$ cat src/rtl/mouse_cursor_tracker_if.sv
// Bus bundle between the PS/2 packet source, the VGA timing stage and the cursor tracker.
// The tracker is the slave; the packet/pixel source side is the master.
interface mouse_cursor_tracker_if;
  logic        PacketValid;
  logic [23:0] PacketData;
  logic        PixelTick;
  logic        VgaOn;
  logic [9:0]  PixelX;
  logic [9:0]  PixelY;
  logic [11:0] RGB;
  logic [9:0]  CursorX;
  logic [9:0]  CursorY;
  logic [2:0]  Buttons;
  logic        PacketErr;
  logic        PacketDrop;

  modport master (
    output PacketValid, PacketData, PixelTick, VgaOn, PixelX, PixelY,
    input  RGB, CursorX, CursorY, Buttons, PacketErr, PacketDrop
  );

  modport slave (
    input  PacketValid, PacketData, PixelTick, VgaOn, PixelX, PixelY,
    output RGB, CursorX, CursorY, Buttons, PacketErr, PacketDrop
  );
endinterface

$ cat src/rtl/mouse_cursor_tracker.sv
// PS/2 packet -> clamped absolute cursor position, with a vblank-swapped display copy and RGB overlay.
// Optional macro CURSOR_CROSSHAIR_EN adds a grey crosshair through the cursor origin.
module mouse_cursor_tracker #(
  parameter int H_RES       = 640,
  parameter int V_RES       = 480,
  parameter int INIT_X      = 320,
  parameter int INIT_Y      = 240,
  parameter int CURSOR_SIZE = 8
) (
  input  logic                  i_Clk,
  input  logic                  i_Reset,
  mouse_cursor_tracker_if.slave bus
);
  // state   | meaning
  // S_IDLE  | waiting for a packet; bad sync bit rejected here
  // S_ADD   | 11-bit signed sums formed from latched deltas
  // S_CLAMP | sums clamped and committed with buttons
  typedef enum logic [1:0] {S_IDLE, S_ADD, S_CLAMP} state_t;

  localparam logic signed [10:0] LP_XMAX = 11'(H_RES - 1);
  localparam logic signed [10:0] LP_YMAX = 11'(V_RES - 1);

  state_t             r_state, w_next;
  logic signed [10:0] r_dx, r_dy, r_sum_x, r_sum_y;
  logic signed [10:0] w_in_dx, w_in_dy;
  logic [2:0]         r_btn_new, r_btn, r_disp_btn;
  logic [9:0]         r_cur_x, r_cur_y, r_disp_x, r_disp_y;
  logic [9:0]         w_clamp_x, w_clamp_y;
  logic               r_err, r_drop;
  logic [11:0]        r_rgb, w_pix, w_colour;
  logic               w_latch, w_err, w_drop, w_add, w_commit, w_vblank;
  logic [10:0]        w_px, w_py, w_bx, w_by;
  logic               w_in_box;

  always_ff @(posedge i_Clk or posedge i_Reset) begin
    if (i_Reset) r_state <= S_IDLE;
    else         r_state <= w_next;
  end

  always_comb begin
    w_next   = r_state;
    w_latch  = 1'b0;
    w_err    = 1'b0;
    w_drop   = 1'b0;
    w_add    = 1'b0;
    w_commit = 1'b0;
    case (r_state)
      S_IDLE: begin
        if (bus.PacketValid) begin
          if (bus.PacketData[3]) begin
            w_latch = 1'b1;
            w_next  = S_ADD;
          end else begin
            w_err = 1'b1;
          end
        end
      end
      S_ADD: begin
        w_add  = 1'b1;
        w_drop = bus.PacketValid;
        w_next = S_CLAMP;
      end
      S_CLAMP: begin
        w_commit = 1'b1;
        w_drop   = bus.PacketValid;
        w_next   = S_IDLE;
      end
      default: w_next = S_IDLE;
    endcase
  end

  // Overflowed axes contribute nothing; buttons still update.
  assign w_in_dx = bus.PacketData[6] ? 11'sd0 : {{3{bus.PacketData[4]}}, bus.PacketData[15:8]};
  assign w_in_dy = bus.PacketData[7] ? 11'sd0 : {{3{bus.PacketData[5]}}, bus.PacketData[23:16]};

  always_comb begin
    if (r_sum_x < 11'sd0)        w_clamp_x = '0;
    else if (r_sum_x > LP_XMAX)  w_clamp_x = LP_XMAX[9:0];
    else                         w_clamp_x = r_sum_x[9:0];
    if (r_sum_y < 11'sd0)        w_clamp_y = '0;
    else if (r_sum_y > LP_YMAX)  w_clamp_y = LP_YMAX[9:0];
    else                         w_clamp_y = r_sum_y[9:0];
  end

  assign w_vblank = bus.PixelTick && (bus.PixelX == 10'd0) && (bus.PixelY == 10'(V_RES));

  // Widened compares so a box near the right/bottom edge clips instead of wrapping.
  assign w_px     = {1'b0, bus.PixelX};
  assign w_py     = {1'b0, bus.PixelY};
  assign w_bx     = {1'b0, r_disp_x};
  assign w_by     = {1'b0, r_disp_y};
  assign w_in_box = (w_px >= w_bx) && (w_px < w_bx + 11'(CURSOR_SIZE)) &&
                    (w_py >= w_by) && (w_py < w_by + 11'(CURSOR_SIZE));
  assign w_colour = (r_disp_btn == 3'b000) ? 12'hFFF :
                    {{4{r_disp_btn[0]}}, {4{r_disp_btn[1]}}, {4{r_disp_btn[2]}}};

  always_comb begin
    w_pix = 12'h000;
    if (bus.VgaOn) begin
      if (w_in_box) w_pix = w_colour;
`ifdef CURSOR_CROSSHAIR_EN
      else if ((bus.PixelX == r_disp_x) || (bus.PixelY == r_disp_y)) w_pix = 12'h444;
`endif
    end
  end

  always_ff @(posedge i_Clk or posedge i_Reset) begin
    if (i_Reset) begin
      r_dx       <= '0;
      r_dy       <= '0;
      r_btn_new  <= '0;
      r_sum_x    <= '0;
      r_sum_y    <= '0;
      r_cur_x    <= 10'(INIT_X);
      r_cur_y    <= 10'(INIT_Y);
      r_btn      <= '0;
      r_disp_x   <= 10'(INIT_X);
      r_disp_y   <= 10'(INIT_Y);
      r_disp_btn <= '0;
      r_err      <= 1'b0;
      r_drop     <= 1'b0;
      r_rgb      <= '0;
    end else begin
      r_err  <= w_err;
      r_drop <= w_drop;
      if (w_latch) begin
        r_dx      <= w_in_dx;
        r_dy      <= w_in_dy;
        r_btn_new <= bus.PacketData[2:0];
      end
      if (w_add) begin
        r_sum_x <= $signed({1'b0, r_cur_x}) + r_dx;
        r_sum_y <= $signed({1'b0, r_cur_y}) - r_dy;
      end
      if (w_commit) begin
        r_cur_x <= w_clamp_x;
        r_cur_y <= w_clamp_y;
        r_btn   <= r_btn_new;
      end
      // Nonblocking reads here give the pre-commit position when a commit coincides.
      if (w_vblank) begin
        r_disp_x   <= r_cur_x;
        r_disp_y   <= r_cur_y;
        r_disp_btn <= r_btn;
      end
      if (bus.PixelTick) r_rgb <= w_pix;
    end
  end

  assign bus.RGB        = r_rgb;
  assign bus.CursorX    = r_cur_x;
  assign bus.CursorY    = r_cur_y;
  assign bus.Buttons    = r_btn;
  assign bus.PacketErr  = r_err;
  assign bus.PacketDrop = r_drop;
endmodule

$ cat src/flat_wrapper.sv
// flat-port wrapper written by rule: the top's interface ports become plain ports
module mouse_cursor_tracker_flat 
#(
  parameter int H_RES       = 640,
  parameter int V_RES       = 480,
  parameter int INIT_X      = 320,
  parameter int INIT_Y      = 240,
  parameter int CURSOR_SIZE = 8
)
  (i_Clk, i_Reset, bus_PacketValid, bus_PacketData, bus_PixelTick, bus_VgaOn, bus_PixelX, bus_PixelY, bus_RGB, bus_CursorX, bus_CursorY, bus_Buttons, bus_PacketErr, bus_PacketDrop);
  mouse_cursor_tracker_if bus_i ();
  input  logic i_Clk;
  input  logic i_Reset;
  input wire logic [$bits(bus_i.PacketValid)-1:0] bus_PacketValid;
  input wire logic [$bits(bus_i.PacketData)-1:0] bus_PacketData;
  input wire logic [$bits(bus_i.PixelTick)-1:0] bus_PixelTick;
  input wire logic [$bits(bus_i.VgaOn)-1:0] bus_VgaOn;
  input wire logic [$bits(bus_i.PixelX)-1:0] bus_PixelX;
  input wire logic [$bits(bus_i.PixelY)-1:0] bus_PixelY;
  output wire logic [$bits(bus_i.RGB)-1:0] bus_RGB;
  output wire logic [$bits(bus_i.CursorX)-1:0] bus_CursorX;
  output wire logic [$bits(bus_i.CursorY)-1:0] bus_CursorY;
  output wire logic [$bits(bus_i.Buttons)-1:0] bus_Buttons;
  output wire logic [$bits(bus_i.PacketErr)-1:0] bus_PacketErr;
  output wire logic [$bits(bus_i.PacketDrop)-1:0] bus_PacketDrop;
  assign bus_i.PacketValid = bus_PacketValid;
  assign bus_i.PacketData = bus_PacketData;
  assign bus_i.PixelTick = bus_PixelTick;
  assign bus_i.VgaOn = bus_VgaOn;
  assign bus_i.PixelX = bus_PixelX;
  assign bus_i.PixelY = bus_PixelY;
  assign bus_RGB = bus_i.RGB;
  assign bus_CursorX = bus_i.CursorX;
  assign bus_CursorY = bus_i.CursorY;
  assign bus_Buttons = bus_i.Buttons;
  assign bus_PacketErr = bus_i.PacketErr;
  assign bus_PacketDrop = bus_i.PacketDrop;
  mouse_cursor_tracker #(.H_RES(H_RES), .V_RES(V_RES), .INIT_X(INIT_X), .INIT_Y(INIT_Y), .CURSOR_SIZE(CURSOR_SIZE)) u_core (.i_Clk(i_Clk), .i_Reset(i_Reset), .bus(bus_i));
endmodule
$ cat config.mk
export PLATFORM = ihp-sg13g2
export DESIGN_NAME = mouse_cursor_tracker_flat
export DESIGN_NICKNAME = d
export VERILOG_FILES = /design/src/rtl/mouse_cursor_tracker_if.sv /design/src/rtl/mouse_cursor_tracker.sv /design/src/flat_wrapper.sv
export SDC_FILE = /design/constraint.sdc
export NUM_CORES = 1
export LEC_CHECK = 0
export BUFFER_PORTS_ARGS = -buffer_cell sg13g2_buf_4
export CAP_MARGIN = 20
export CORE_ASPECT_RATIO = 1.4
export CORE_MARGIN = 25
export CORE_UTILIZATION = 25
export CTS_BUF_LIST = sg13g2_buf_8
export CTS_CLUSTER_SIZE = 5
export DETAILED_ROUTE_END_ITERATION = 10
export GPL_ROUTABILITY_DRIVEN = 0
export HOLD_SLACK_MARGIN = 0.15
export SLEW_MARGIN = 5
export SYNTH_ARGS = -nofsm -noshare
export SYNTH_HDL_FRONTEND = slang
export SYNTH_SLANG_ARGS = --single-unit
$ cat constraint.sdc
create_clock -name i_Clk -period 2.4 [get_ports i_Clk]
set_clock_uncertainty 0.2 [all_clocks]
set_input_delay 0.12 -clock i_Clk [delete_from_list [all_inputs] [get_ports i_Clk]]
set_output_delay 0.12 -clock i_Clk [all_outputs]
set_load 0.005 [all_outputs]
-- Yosys cells after proc, flatten, opt, wreduce, memory -nomap -nowiden
Cells that the tools add are included.
- bits in registers: 109
- input bits: 49
- output and inout port bits: 37
- logic and storage cells: 63
- add/subtract/negate cells: 4
- order comparisons: 8
- eq/ne operators: 5
- mux-type cells: 21
- reduce and logical (&&, ||, !) cells: 10
- operator list (operator ; number):
    10-bit two-way mux ; 4
    12-bit two-way mux ; 3
    10-bit by 4-bit adder with 11-bit output, second input constant ; 2
    10-bit by 11-bit < comparator with 1-bit output ; 2
    11-bit by 1-bit < comparator with 1-bit output, second input constant ; 2
    11-bit two-way mux ; 2
    10-bit >= comparator ; 2
    11-bit adder ; 1
    11-bit by 10-bit greater-than comparator with 1-bit output, second input constant ; 1
    11-bit greater-than comparator, second input constant ; 1
    11-bit subtractor ; 1
    10-bit by 9-bit == test with 1-bit output, second input constant ; 1
    10-bit logical NOT ; 1
    1-bit two-way mux ; 9
    1-bit logical AND ; 5
    2-bit two-way mux ; 2
    2-bit != test, second input constant ; 2
    2-bit case mux with 2 select lines ; 1
    3-bit logical NOT ; 1
    2-bit by 1-bit == test with 1-bit output, second input constant ; 1
    2-bit == test, second input constant ; 1
    2-bit logical NOT ; 1
    2-bit AND reduction ; 1
    2-bit OR reduction ; 1

-- Logic depth before layout (Yosys ltp)
Gate-level depths: netlist (run 1).
- depth after elaboration: 7
- mapped depth: 10
- mapped depth without buffers: 9

-- Worst setup path before layout (run 1)
No wires, ideal clock.
- path kind: reg2reg
- from: register u_core.r_cur_x[0] (netlist: u_core.bus.CursorX[0])
- to: register u_core.r_sum_x[10]
- library setup time: 0.122 ns
- data arrival time: 1.375 ns
- data required time: 2.078 ns
- path slack: 0.703 ns
- cell stages (with the launch flop): 10
- buffers on the path: 0
- period minus slack after synthesis: 1.697 ns
- cells stage by stage: dfrbpq_1 -> a22oi_1 -> or3_1 -> nand3_1 -> a221oi_1 -> a221oi_1 -> nor3_1 -> a21oi_2 -> mux2_1 -> mux2_1
- cells in the longest elaborated chain, start to end: 1
- RTL lines (element ; line ; text):
    start, declared ; mouse_cursor_tracker.sv:27 ; logic [9:0] r_cur_x, r_cur_y, r_disp_x, r_disp_y;
    start signal, assigned ; mouse_cursor_tracker.sv:114 ; r_cur_x <= 10'(INIT_X);
    start signal, assigned ; mouse_cursor_tracker.sv:136 ; r_cur_x <= w_clamp_x;
    11-bit adder ; mouse_cursor_tracker.sv:132 ; r_sum_x <= $signed({1'b0, r_cur_x}) + r_dx;
    end signal, assigned ; mouse_cursor_tracker.sv:132 ;
    end, declared ; mouse_cursor_tracker.sv:24 ; logic signed [10:0] r_dx, r_dy, r_sum_x, r_sum_y;
No other way between the ends.
A chain may end at the register's enable or synchronous reset.

-- Worst setup path in the final report (run 1)
- from: register u_core.r_disp_x[0]
- to: register u_core.r_rgb[7] (netlist: u_core.bus.RGB[7])
- cells in the longest elaborated chain, start to end: 7
- elaborated cells between the ends (all ways): 8
- classes of those cells: 1 x add/sub; 2 x order compare; 2 x mux; 3 x reduce/logical
- RTL lines (element ; line ; text):
    start, declared ; mouse_cursor_tracker.sv:27 ;
    start signal, assigned ; mouse_cursor_tracker.sv:117 ; r_disp_x <= 10'(INIT_X);
    start signal, assigned ; mouse_cursor_tracker.sv:142 ; r_disp_x <= r_cur_x;
    10-bit by 4-bit adder with 11-bit output ; mouse_cursor_tracker.sv:92 ; assign w_in_box = (w_px >= w_bx) && (w_px < w_bx + 11'(CURSOR_SIZE)) &&
    10-bit by 11-bit < comparator with 1-bit output ; mouse_cursor_tracker.sv:92 ;
    1-bit logical AND (*) (2 in series) ; mouse_cursor_tracker.sv:92 ;
    1-bit logical AND (*) ; mouse_cursor_tracker.sv:93 ; (w_py >= w_by) && (w_py < w_by + 11'(CURSOR_SIZE));
    12-bit two-way mux (*) ; mouse_cursor_tracker.sv:100 ; if (w_in_box) w_pix = w_colour;
    12-bit two-way mux (*) ; mouse_cursor_tracker.sv:99 ; if (bus.VgaOn) begin
    end signal, assigned ; mouse_cursor_tracker.sv:146 ; if (bus.PixelTick) r_rgb <= w_pix;
    end, declared ; mouse_cursor_tracker.sv:30 ; logic [11:0] r_rgb, w_pix, w_colour;
Mark *: on every way between the ends. The rest lies on a longest branch, timed or not.

==> impl_metrics.ini, run 1 <==
[setup_path]
startpoint_type = flip-flop
max_stage_delay_ns = 0.48
reg2reg_depth = 10
endpoint_kind = flip-flop
path_class = reg2reg
rrSetupSlack_ns = 0.12
crit_chain = nand2b_1 -> a221oi_1 -> o21ai_1 -> a221oi_1 -> nor2b_1 -> a221oi_1 -> a21o_1 -> nand4_1 -> dlygate4sd3_1 -> o21ai_1
crit_path_max_fanout = 3
worstPathArrival_ns = 2.18
crit_cells = 10
worstPathRequired_ns = 2.30
worst_r2r_endpoint = u_core.bus.RGB[7]$_DFFE_PP0P_
crit_top_cell = a221oi_1
crit_slowest_cell = dlygate4sd3_1
critPathTopFamily = compound AO/OA/AOI/OAI gates
critPathBufInv = 1
r2r_start = u_core.r_disp_x[0]$_DFFE_PP0P_

[timing]
finalCriticalPeriod_ns = 2.28
slew_viol_final = 0
whs_ns = 0.149
setup_viol = 0
tightest_slew_ns = 0.307
fin_ws_ns = 0.117
fanout_violations = 1
hold_viol_final = 0
relSlewSlack_pct = 87.8
period_share_pct = 95.1
max_freq_mhz = 438

[synth]
syn_inst = 610
synthTopCellsByArea = dfrbpq_1, o21ai_1, mux2_1, nand2_1, nand2b_1
yosysWarnings = 1
post-synth-top-count-cell = dfrbpq_1
synth_top_cell_area_share_pct = 48.1
synthTopCellsByCount = dfrbpq_1, nand2_1, o21ai_1, nor2_1, nand2b_1
synth_top_cell_by_area = dfrbpq_1
ys_ff_latch = 94
syn-num-nets = 659
ys_types = 32
synth_area_sq_um = 9570
synth-seq-area-share_pct = 48.1
synth-main-ff-cell = dfrbpq_1
syn_area_per_cell_sq_um = 15.7

[clocking]
cts_num_sinks = 94
cts.path.max_buffers = 2
clk_latency_ns = 0.23
numCtsBuffers = 17
tritoncts = done
cts_max_level = 4
root_buffer = buf_8
cts.clk_slew.worst_paths_ns = 0.03

[min_path]
worstHoldEndpoint = u_core.r_disp_btn[0]$_DFFE_PP0P_
hold_start = u_core.r_disp_btn[0]$_DFFE_PP0P_
min_path_type = reg2reg
hold_depth = 1

[global_route]
grt_overflow = 0
antenna_found_initial = 0
grt_pass1_wl_microns = 30600
grt_usage_pct = 4.36
grt_pass1_vias = 4756
grt_max_degree = 17

[layout]
nets = 866
drive_gt1_share_pct = 12.9
syn2layout_area_growth_pct = 34.8
antenna_cells = 0

[pwr]
total_leakage_power_nw = 1620
vdd_drop_max_v = 0.00615
pwr_density_cell_nw_per_um2 = 419
finalPower_w = 0.00540

[placed_design]
dpl_worst_slack_ns = 0.429
portBuffers = 84
place.detailed.hpwl_microns = 15500

[status]
violations = max-fanout violations
status = finished with violations

[routing]
wire_per_inst_microns = 24.2
totalWireLength_microns = 19800
dr.pass1.iters = 4
drc = 0
dr_total_vias = 4596
postRouteAntennaNets = 0
vias_per_cell = 5.63
drt_iter0_drc = 172

[floorplanning]
num_rows = 60
n_tap_cell = 0
fp.dieH_microns = 281
fp.dieW_microns = 215
core_area_sq_um = 37300
pin_count = 86
start_util_pct = 25.6
dieArea_sq_um = 60600

[job]
maxCapViolCount = 0
## stage by stage
step                TNS [ns]  util [%]  instance area (sq um)  instances
floorplan                  0         -                   9570        610
global placement           0      28.7                  10700        690
detailed placement         0      28.7                  10700        690
CTS                        0      34.5                  12900        816
global route         -0.0310      34.5                  12900        817
finish                     0      34.5                  12900        817
## cells in the final DEF, fill, tap and decap left out, drive strengths merged
master / netlist / routed
a21o: 14 / 14
a21oi: 21 / 21
a221oi: 14 / 14
a22oi: 13 / 13
and2: 7 / 7
and3: 1 / 1
and4: 1 / 1
buf: 44 / 142
dfrbpq: 94 / 94
dlygate4sd3: 0 / 107
inv: 37 / 39
mux2: 28 / 28
nand2: 64 / 64
nand2b: 43 / 43
nand3: 10 / 10
nand3b: 1 / 1
nand4: 7 / 7
nor2: 45 / 45
nor2b: 20 / 20
nor3: 25 / 25
nor4: 11 / 11
o21ai: 63 / 63
or2: 10 / 10
or3: 2 / 2
tielo: 1 / 1
xnor2: 26 / 26
xor2: 8 / 8
## report_power, final
| group | switching (W) | internal, W |
|---|---|---|
| Sequential | 0.000263 | 0.00265 |
| Combinational | 0.000639 | 0.000961 |
| Clock | 0.000367 | 0.000518 |
| Total | 0.00127 | 0.00413 |
## worst max path at each step
stage	start	slack [ns]	to
after global placement	bus_PixelX[1]	0.46	u_core.bus.RGB[10]$_DFFE_PP0P_
after detailed placement	bus_PixelX[1]	0.43	u_core.bus.RGB[7]$_DFFE_PP0P_
final	u_core.r_disp_x[0]$_DFFE_PP0P_	0.12	u_core.bus.RGB[7]$_DFFE_PP0P_
after CTS	u_core.r_disp_x[1]$_DFFE_PP0P_	0.07	u_core.bus.RGB[10]$_DFFE_PP0P_
after global routing	u_core.r_disp_x[0]$_DFFE_PP0P_	-0.02	u_core.bus.RGB[7]$_DFFE_PP0P_
after floorplan	i_Reset	0.25	u_core.bus.Buttons[0]$_DFFE_PP0P_
## metal layers
| layer | global-route usage (%) | wire [microns] | vias to the layer above |
|---|---|---|---|
| Metal2 | 11.1 | 10800 | 1988 |
| Metal4 | 0 | 298 | 0 |
| Metal1 | - | - | 2545 |
| Metal3 | 6.73 | 8630 | 63 |
| Metal5 | 0 | 0 | - |
## state kept, by name, summed over array words and instances, names as in the netlist
name	count
u_core.r_sum_y	11
u_core.r_disp_btn	3
u_core.r_dy	9
u_core.r_dx	9
u_core.r_sum_x	11
u_core.bus.PacketErr	1
u_core.bus.CursorX	10
u_core.bus.PacketDrop	1
u_core.bus.RGB	3
u_core.r_btn_new	3
u_core.r_disp_y	9
u_core.r_state	2
u_core.bus.Buttons	3
u_core.bus.CursorY	9
u_core.r_disp_x	10
## area by class of cell
| cell class | count | area [sq um] |
|---|---|---|
| flip-flops and latches | 94 | 4600 |
| multi-input cells | 434 | 4400 |
| tie cells | 1 | 7.26 |
| repair buffers | 232 | 3260 |
| fillers | 2422 | 24400 |
| inverters | 37 | 201 |
| clock inverters | 2 | 10.9 |
| clock buffers | 17 | 401 |
## logic make-up (layout without fill, tap and decap cells)
family,after synthesis,in the layout,synth area share (%)
DFF,94,94,48.1
xor gates and xnor gates,34,34,5.16
AOI/OAI and AO/OA,125,125,13.5
and+or+nand+nor,247,247,22.0
buffers and inverters,81,288,5.79
other,1,1,0.0759
muxes,28,28,5.31
## repair_timing
item	4_1_cts	5_1_grt
hold buffers	107	0
endpoints found under the setup margin	0	3
setup buffers	0	1
hold endpoints to repair	74	0
resized for setup	0	1
Note: power is estimated with default switching activity, not from simulation.
==> run 2: changes to the inputs <==
--- a/config.mk
+++ b/config.mk
@@ -6,11 +6,10 @@
 export NUM_CORES = 1
 export LEC_CHECK = 0
 export BUFFER_PORTS_ARGS = -buffer_cell sg13g2_buf_4
-export CAP_MARGIN = 20
 export CORE_ASPECT_RATIO = 1.4
 export CORE_MARGIN = 25
 export CORE_UTILIZATION = 25
-export CTS_BUF_LIST = sg13g2_buf_8
+export CTS_BUF_LIST = sg13g2_buf_16
 export CTS_CLUSTER_SIZE = 5
 export DETAILED_ROUTE_END_ITERATION = 10
 export GPL_ROUTABILITY_DRIVEN = 0
==> run 2 against run 1 <==
The run still ends with max-fanout violations unresolved. Sequential share of layout area down 1.2 points. Setup slack better by 0.014 ns. Via count is 0.20% higher. Utilization is 1.2 points higher. Total power grew 11%. Highest routed layer unchanged. Largest power group unchanged. Register-to-register slack barely moved.
==> impl_metrics.ini, run 2 (synthesis results as in run 1) <==
[status]
status = finished with violations
violations = max-fanout violations

[global_route]
grt_max_degree = 17
grt_pass1_wl_microns = 31000
grt_usage_pct = 4.43
antenna_found_initial = 0
grt_overflow = 0
grt_pass1_vias = 4784

[layout]
layout_commonest_cell = dlygate4sd3_1
fillers = 2389
post-route-util_pct = 35.7
antenna_cells = 0
nets = 870
final_cells = 821
drive_gt1_share_pct = 12.8
layout_common_cells = dlygate4sd3_1, dfrbpq_1, buf_4, nand2_1, o21ai_1
largestRegisters = u_core.r_sum_x x11, u_core.r_sum_y x11
syn2layout_area_growth_pct = 39.3

[setup_path]
worst_r2r_endpoint = u_core.bus.RGB[7]$_DFFE_PP0P_
rrSetupSlack_ns = 0.13
reg2reg_depth = 10
worstPathRequired_ns = 2.29
startpoint_type = flip-flop
crit_slowest_cell = dlygate4sd3_1
worstPathArrival_ns = 2.16
critPathTopFamily = compound AO/OA/AOI/OAI gates
max_stage_delay_ns = 0.47
crit_path_max_fanout = 3
r2r_start = u_core.r_disp_x[0]$_DFFE_PP0P_
crit_top_cell = a221oi_1
endpoint_kind = flip-flop
crit_chain = nand2b_1 -> a221oi_1 -> o21ai_1 -> a221oi_1 -> nor2b_1 -> a221oi_1 -> a21o_1 -> nand4_1 -> dlygate4sd3_1 -> o21ai_1
path_class = reg2reg
critPathBufInv = 1

[floorplanning]
fp.dieW_microns = 215
start_util_pct = 25.6
dieArea_sq_um = 60600
num_rows = 60
n_tap_cell = 0
fp.dieH_microns = 281
core_area_sq_um = 37300
pin_count = 86

[clocking]
cts_num_sinks = 94
cts.clk_slew.worst_paths_ns = 0.02
tritoncts = done
clk_latency_ns = 0.22
cts.path.max_buffers = 2
root_buffer = buf_16
numCtsBuffers = 17
cts_max_level = 4

[pwr]
vdd_drop_max_v = 0.00626
p_clk_share_pct = 24.5
power.switching_w = 0.00135
pwr_density_cell_nw_per_um2 = 451
p_sw_share_pct = 22.5
seqPwrFrac_pct = 48.4
share_comb_of_total_power_pct = 27.1
power.internal_w = 0.00466
total_leakage_power_nw = 1600

[routing]
postRouteAntennaNets = 0
dr.pass1.iters = 4
dr_total_vias = 4605
drt_iter0_drc = 175
wire_per_inst_microns = 24.2
drc = 0
vias_per_cell = 5.61
totalWireLength_microns = 19900

[placed_design]
placed_cells = 690
portBuffers = 84
dpl_worst_slack_ns = 0.429
place.detailed.hpwl_microns = 15500

[timing]
period_share_pct = 94.5
setup_tns_ns = 0
slew_viol_final = 0
rsz0062_at_grt = no
fin_ws_ns = 0.131
whs_ns = 0.150
finalCriticalPeriod_ns = 2.27
hold_viol_final = 0
fanout_violations = 1
max_freq_mhz = 441
relSlewSlack_pct = 87.3
tightest_slew_ns = 0.317
setup_viol = 0

[job]
maxCapViolCount = 0

[min_path]
hold_depth = 1
worstHoldEndpoint = u_core.r_disp_y[3]$_DFFE_PP0P_
min_path_type = reg2reg
hold_start = u_core.r_disp_y[3]$_DFFE_PP0P_
-- run 2: changes by cell type in the layout (fill, tap and decap cells not counted) --
cell,previous run,this run
buf_16,0,17
buf_8,17,0
dlygate4sd3_1,107,111
-- run 2: stage by stage --
stage | cell area [sq um] | power (W)
4_1_cts | 13300 | 0.00605
2_1_floorplan | 9570 | 0.00369
3_5_place_dp | 10700 | 0.00421
3_3_place_gp | 10700 | 0.00418
5_1_grt | 13300 | 0.00633
6_report | 13300 | 0.00601
-- run 2: how the worst max path moves through the flow --
stage | start | end | slack, ns | depth (start not counted)
3_5_place_dp | bus_PixelX[1] | u_core.bus.RGB[7]$_DFFE_PP0P_ | 0.43 | 10
6_report | u_core.r_disp_x[0]$_DFFE_PP0P_ | u_core.bus.RGB[7]$_DFFE_PP0P_ | 0.13 | 10
4_1_cts | u_core.r_disp_x[1]$_DFFE_PP0P_ | u_core.bus.RGB[10]$_DFFE_PP0P_ | 0.08 | 10
5_1_grt | u_core.r_disp_x[0]$_DFFE_PP0P_ | u_core.bus.RGB[7]$_DFFE_PP0P_ | 0.007 | 10
2_1_floorplan | i_Reset | u_core.bus.Buttons[0]$_DFFE_PP0P_ | 0.25 | 1
3_3_place_gp | bus_PixelX[1] | u_core.bus.RGB[10]$_DFFE_PP0P_ | 0.46 | 10
-- run 2: layout make-up --
class                   instances  area, sq um  area share (%)
clock buffers                  17          771            5.79
clock inverters                 2         10.9          0.0817
inverters                      37          201            1.51
multi-input cells             434         4400            33.0
flip-flops and latches         94         4600            34.5
tie cells                       1         7.26          0.0545
repair buffers                236         3330            25.0
-- run 2: metal layers --
layer | routed length [microns] | track usage (%)
Metal2 | 10900 | 11.3
Metal3 | 8610 | 6.81
Metal5 | 0 | 0
Metal4 | 329 | 0.0353
-- run 2: power groups by stage --
stage               clock network (W)  logic, W  registers [W]
floorplan                           0  0.000857        0.00283
global placement                    0   0.00122        0.00295
detailed placement                  0   0.00124        0.00296
CTS                           0.00149   0.00164        0.00292
global route                  0.00155   0.00180        0.00297
finish                        0.00147   0.00163        0.00291
-- run 2: worst reg2reg max path: cells and delay by family, from the launching register on --
family	cells	stage delay (ns)
AND/OR/NAND/NOR	3	0.32
flip-flops	1	0.19
buffers and inverters	1	0.47
AO/OA/AOI/OAI	6	0.97
-- run 2: timing repair --
| item | CTS | global route |
|---|---|---|
| endpoints found under the setup margin | 0 | 2 |
| setup buffers | 0 | 1 |
| hold buffers | 111 | 0 |
| gates resized for setup | 0 | 1 |
| endpoints found under the hold margin | 74 | 0 |
==> run 3: changes to the inputs <==
--- a/config.mk
+++ b/config.mk
@@ -14,6 +14,7 @@
 export DETAILED_ROUTE_END_ITERATION = 10
 export GPL_ROUTABILITY_DRIVEN = 0
 export HOLD_SLACK_MARGIN = 0.15
+export SETUP_SLACK_MARGIN = 0.5
 export SLEW_MARGIN = 5
 export SYNTH_ARGS = -nofsm -noshare
 export SYNTH_HDL_FRONTEND = slang
==> run 3 against run 2 <==
The run still ends with max-fanout violations unresolved. Final area about the same. Setup slack better by 0.46 ns. Register-to-register slack improved by 0.46 ns. Cell count is 0.24% higher. Sequential cell count unchanged. Die area is the same. Critical path depth grew 2. Critical path type unchanged. Largest cell class unchanged. Largest power group unchanged.
==> impl_metrics.ini, run 3 (synthesis results as in run 1) <==
[clocking]
cts.clk_slew.worst_paths_ns = 0.02
tritoncts = done
cts_num_sinks = 94
numCtsBuffers = 17
cts.path.max_buffers = 2
root_buffer = buf_16
cts_max_level = 4
clk_latency_ns = 0.22

[layout]
syn2layout_area_growth_pct = 39.5
largestRegisters = u_core.r_sum_x x11, u_core.r_sum_y x11
nets = 872
multi_input_area_sq_um = 4430
register_area_sq_um = 4610
fillers = 2393
layout_commonest_cell = dlygate4sd3_1
layout_common_cells = dlygate4sd3_1, dfrbpq_1, buf_4, nand2_1, o21ai_1
design_area_sq_um = 13300
antenna_cells = 0
drive_gt1_share_pct = 14.1

[floorplanning]
fp.dieH_microns = 281
num_rows = 60
n_tap_cell = 0
fp.dieW_microns = 215
pin_count = 86
start_util_pct = 25.6
dieArea_sq_um = 60600
core_area_sq_um = 37300

[timing]
tightest_slew_ns = 0.320
rsz0062_at_grt = yes
hold_viol_final = 0
max_freq_mhz = 554
finalCriticalPeriod_ns = 1.80
relSlewSlack_pct = 87.2
setup_viol = 0
slew_viol_final = 0
setup_tns_ns = 0
whs_ns = 0.143
period_share_pct = 75.2
fanout_violations = 1

[setup_path]
crit_top_cell = a221oi_1
crit_path_max_fanout = 3
startpoint_type = flip-flop
crit_chain = nand2b_1 -> a221oi_1 -> buf_1 -> nor3_2 -> a221oi_1 -> buf_2 -> nand2b_1 -> a221oi_1 -> a21o_1 -> nand4_1 -> buf_2 -> o21ai_1
worstPathRequired_ns = 2.29
crit_slowest_cell = a221oi_1
endpoint_kind = flip-flop
path_class = reg2reg
worstPathArrival_ns = 1.69
max_stage_delay_ns = 0.22

[pwr]
vdd_drop_max_v = 0.0119
pwr_density_cell_nw_per_um2 = 449
total_leakage_power_nw = 1600
power.internal_w = 0.00463
share_comb_of_total_power_pct = 26.7
seqPwrFrac_pct = 48.8
p_sw_share_pct = 22.7
p_clk_share_pct = 24.5
power.switching_w = 0.00136

[global_route]
gr-usage-metal3_pct = 6.96
grt_max_degree = 17
grt_usage_pct = 4.37
grt_pass1_wl_microns = 30600
busiest_layer = Metal2
grt_overflow = 0
gr-usage-metal4_pct = 0
antenna_found_initial = 0
metal2_usage_pct = 10.9
grt_pass1_vias = 4803

[routing]
wire_per_inst_microns = 24.1
wl_metal3_microns = 8670
drc = 0
postRouteAntennaNets = 0
wl_metal2_microns = 11100
drt_iter0_drc = 221
totalWireLength_microns = 19800
dr.pass1.iters = 4
vias_per_cell = 5.55
wl_metal4_microns = 88
dr_total_vias = 4571

[status]
status = finished with violations
violations = max-fanout violations

[placed_design]
place.detailed.hpwl_microns = 15500
post_dp_cell_area_sq_um = 10700
portBuffers = 84

[job]
maxCapViolCount = 0

[min_path]
min_path_type = reg2reg
==> run 3: worst paths after layout <==
check / startpoint / end / slack (ns) / cells past startpoint
max in group asynchronous: i_Reset / u_core.bus.CursorX[6]$_DFFE_PP1P_ / 0.93 / 6
worst min register to register: u_core.bus.Buttons[0]$_DFFE_PP0P_ / u_core.bus.Buttons[0]$_DFFE_PP0P_ / 0.14 / 1
worst max register to register: u_core.r_disp_x[1]$_DFFE_PP0P_ / u_core.bus.RGB[3]$_DFFE_PP0P_ / 0.60 / 12
worst min-delay path: u_core.bus.Buttons[0]$_DFFE_PP0P_ / u_core.bus.Buttons[0]$_DFFE_PP0P_ / 0.14 / 1
worst max-delay path: u_core.r_disp_x[1]$_DFFE_PP0P_ / u_core.bus.RGB[3]$_DFFE_PP0P_ / 0.60 / 12
min in group asynchronous: i_Reset / u_core.r_disp_y[3]$_DFFE_PP0P_ / 0.39 / 3
==> run 3: area by class of cell <==
type,count,share of cell area (%)
inverter,37,1.52
timing repair buffer,238,24.8
clock buffer,17,5.78
clock inverter,2,0.0816
tie,1,0.0544
multi-input combinational,434,33.2
sequential,94,34.6
==> run 3: repair_timing <==
item,in CTS,in global routing
gates resized for setup,0,8
endpoints found under the setup margin,4,10
pin swaps,2,11
setup buffers,3,7
endpoints found under the hold margin,72,0
hold buffers,107,0
==> run 3: through the flow <==
stage	power, W	setup slack, ns	utilization [%]	std cells
floorplan	0.00368	0.703	-	610
global placement	0.00418	0.472	28.7	687
CTS	0.00600	0.517	35.5	816
finish	0.00599	0.596	35.7	823
detailed placement	0.00420	0.446	28.7	687
global route	0.00630	0.452	35.7	823
==> run 3: metal layers <==
layer   part of all wire, %  vias up
Metal3                   44       28
Metal2                   56     1983
Metal5                0.030        -
Metal1                    -     2558
Metal4                 0.44        2
==> run 3: critical path, delay by kind of cell (launching register included) <==
kind / cells / cell delay (ns)
buffers and inverters: 3 / 0.37
AOI/OAI and AO/OA: 5 / 0.67
DFF: 1 / 0.19
and+or+nand+nor: 4 / 0.25
==> run 3: power groups by stage <==
stage	clock network, W	logic (W)	registers (W)
after floorplan	0	0.000857	0.00283
after CTS	0.00149	0.00158	0.00293
after global routing	0.00155	0.00176	0.00298
final	0.00147	0.00160	0.00292
after global placement	0	0.00122	0.00296
after detailed placement	0	0.00124	0.00297
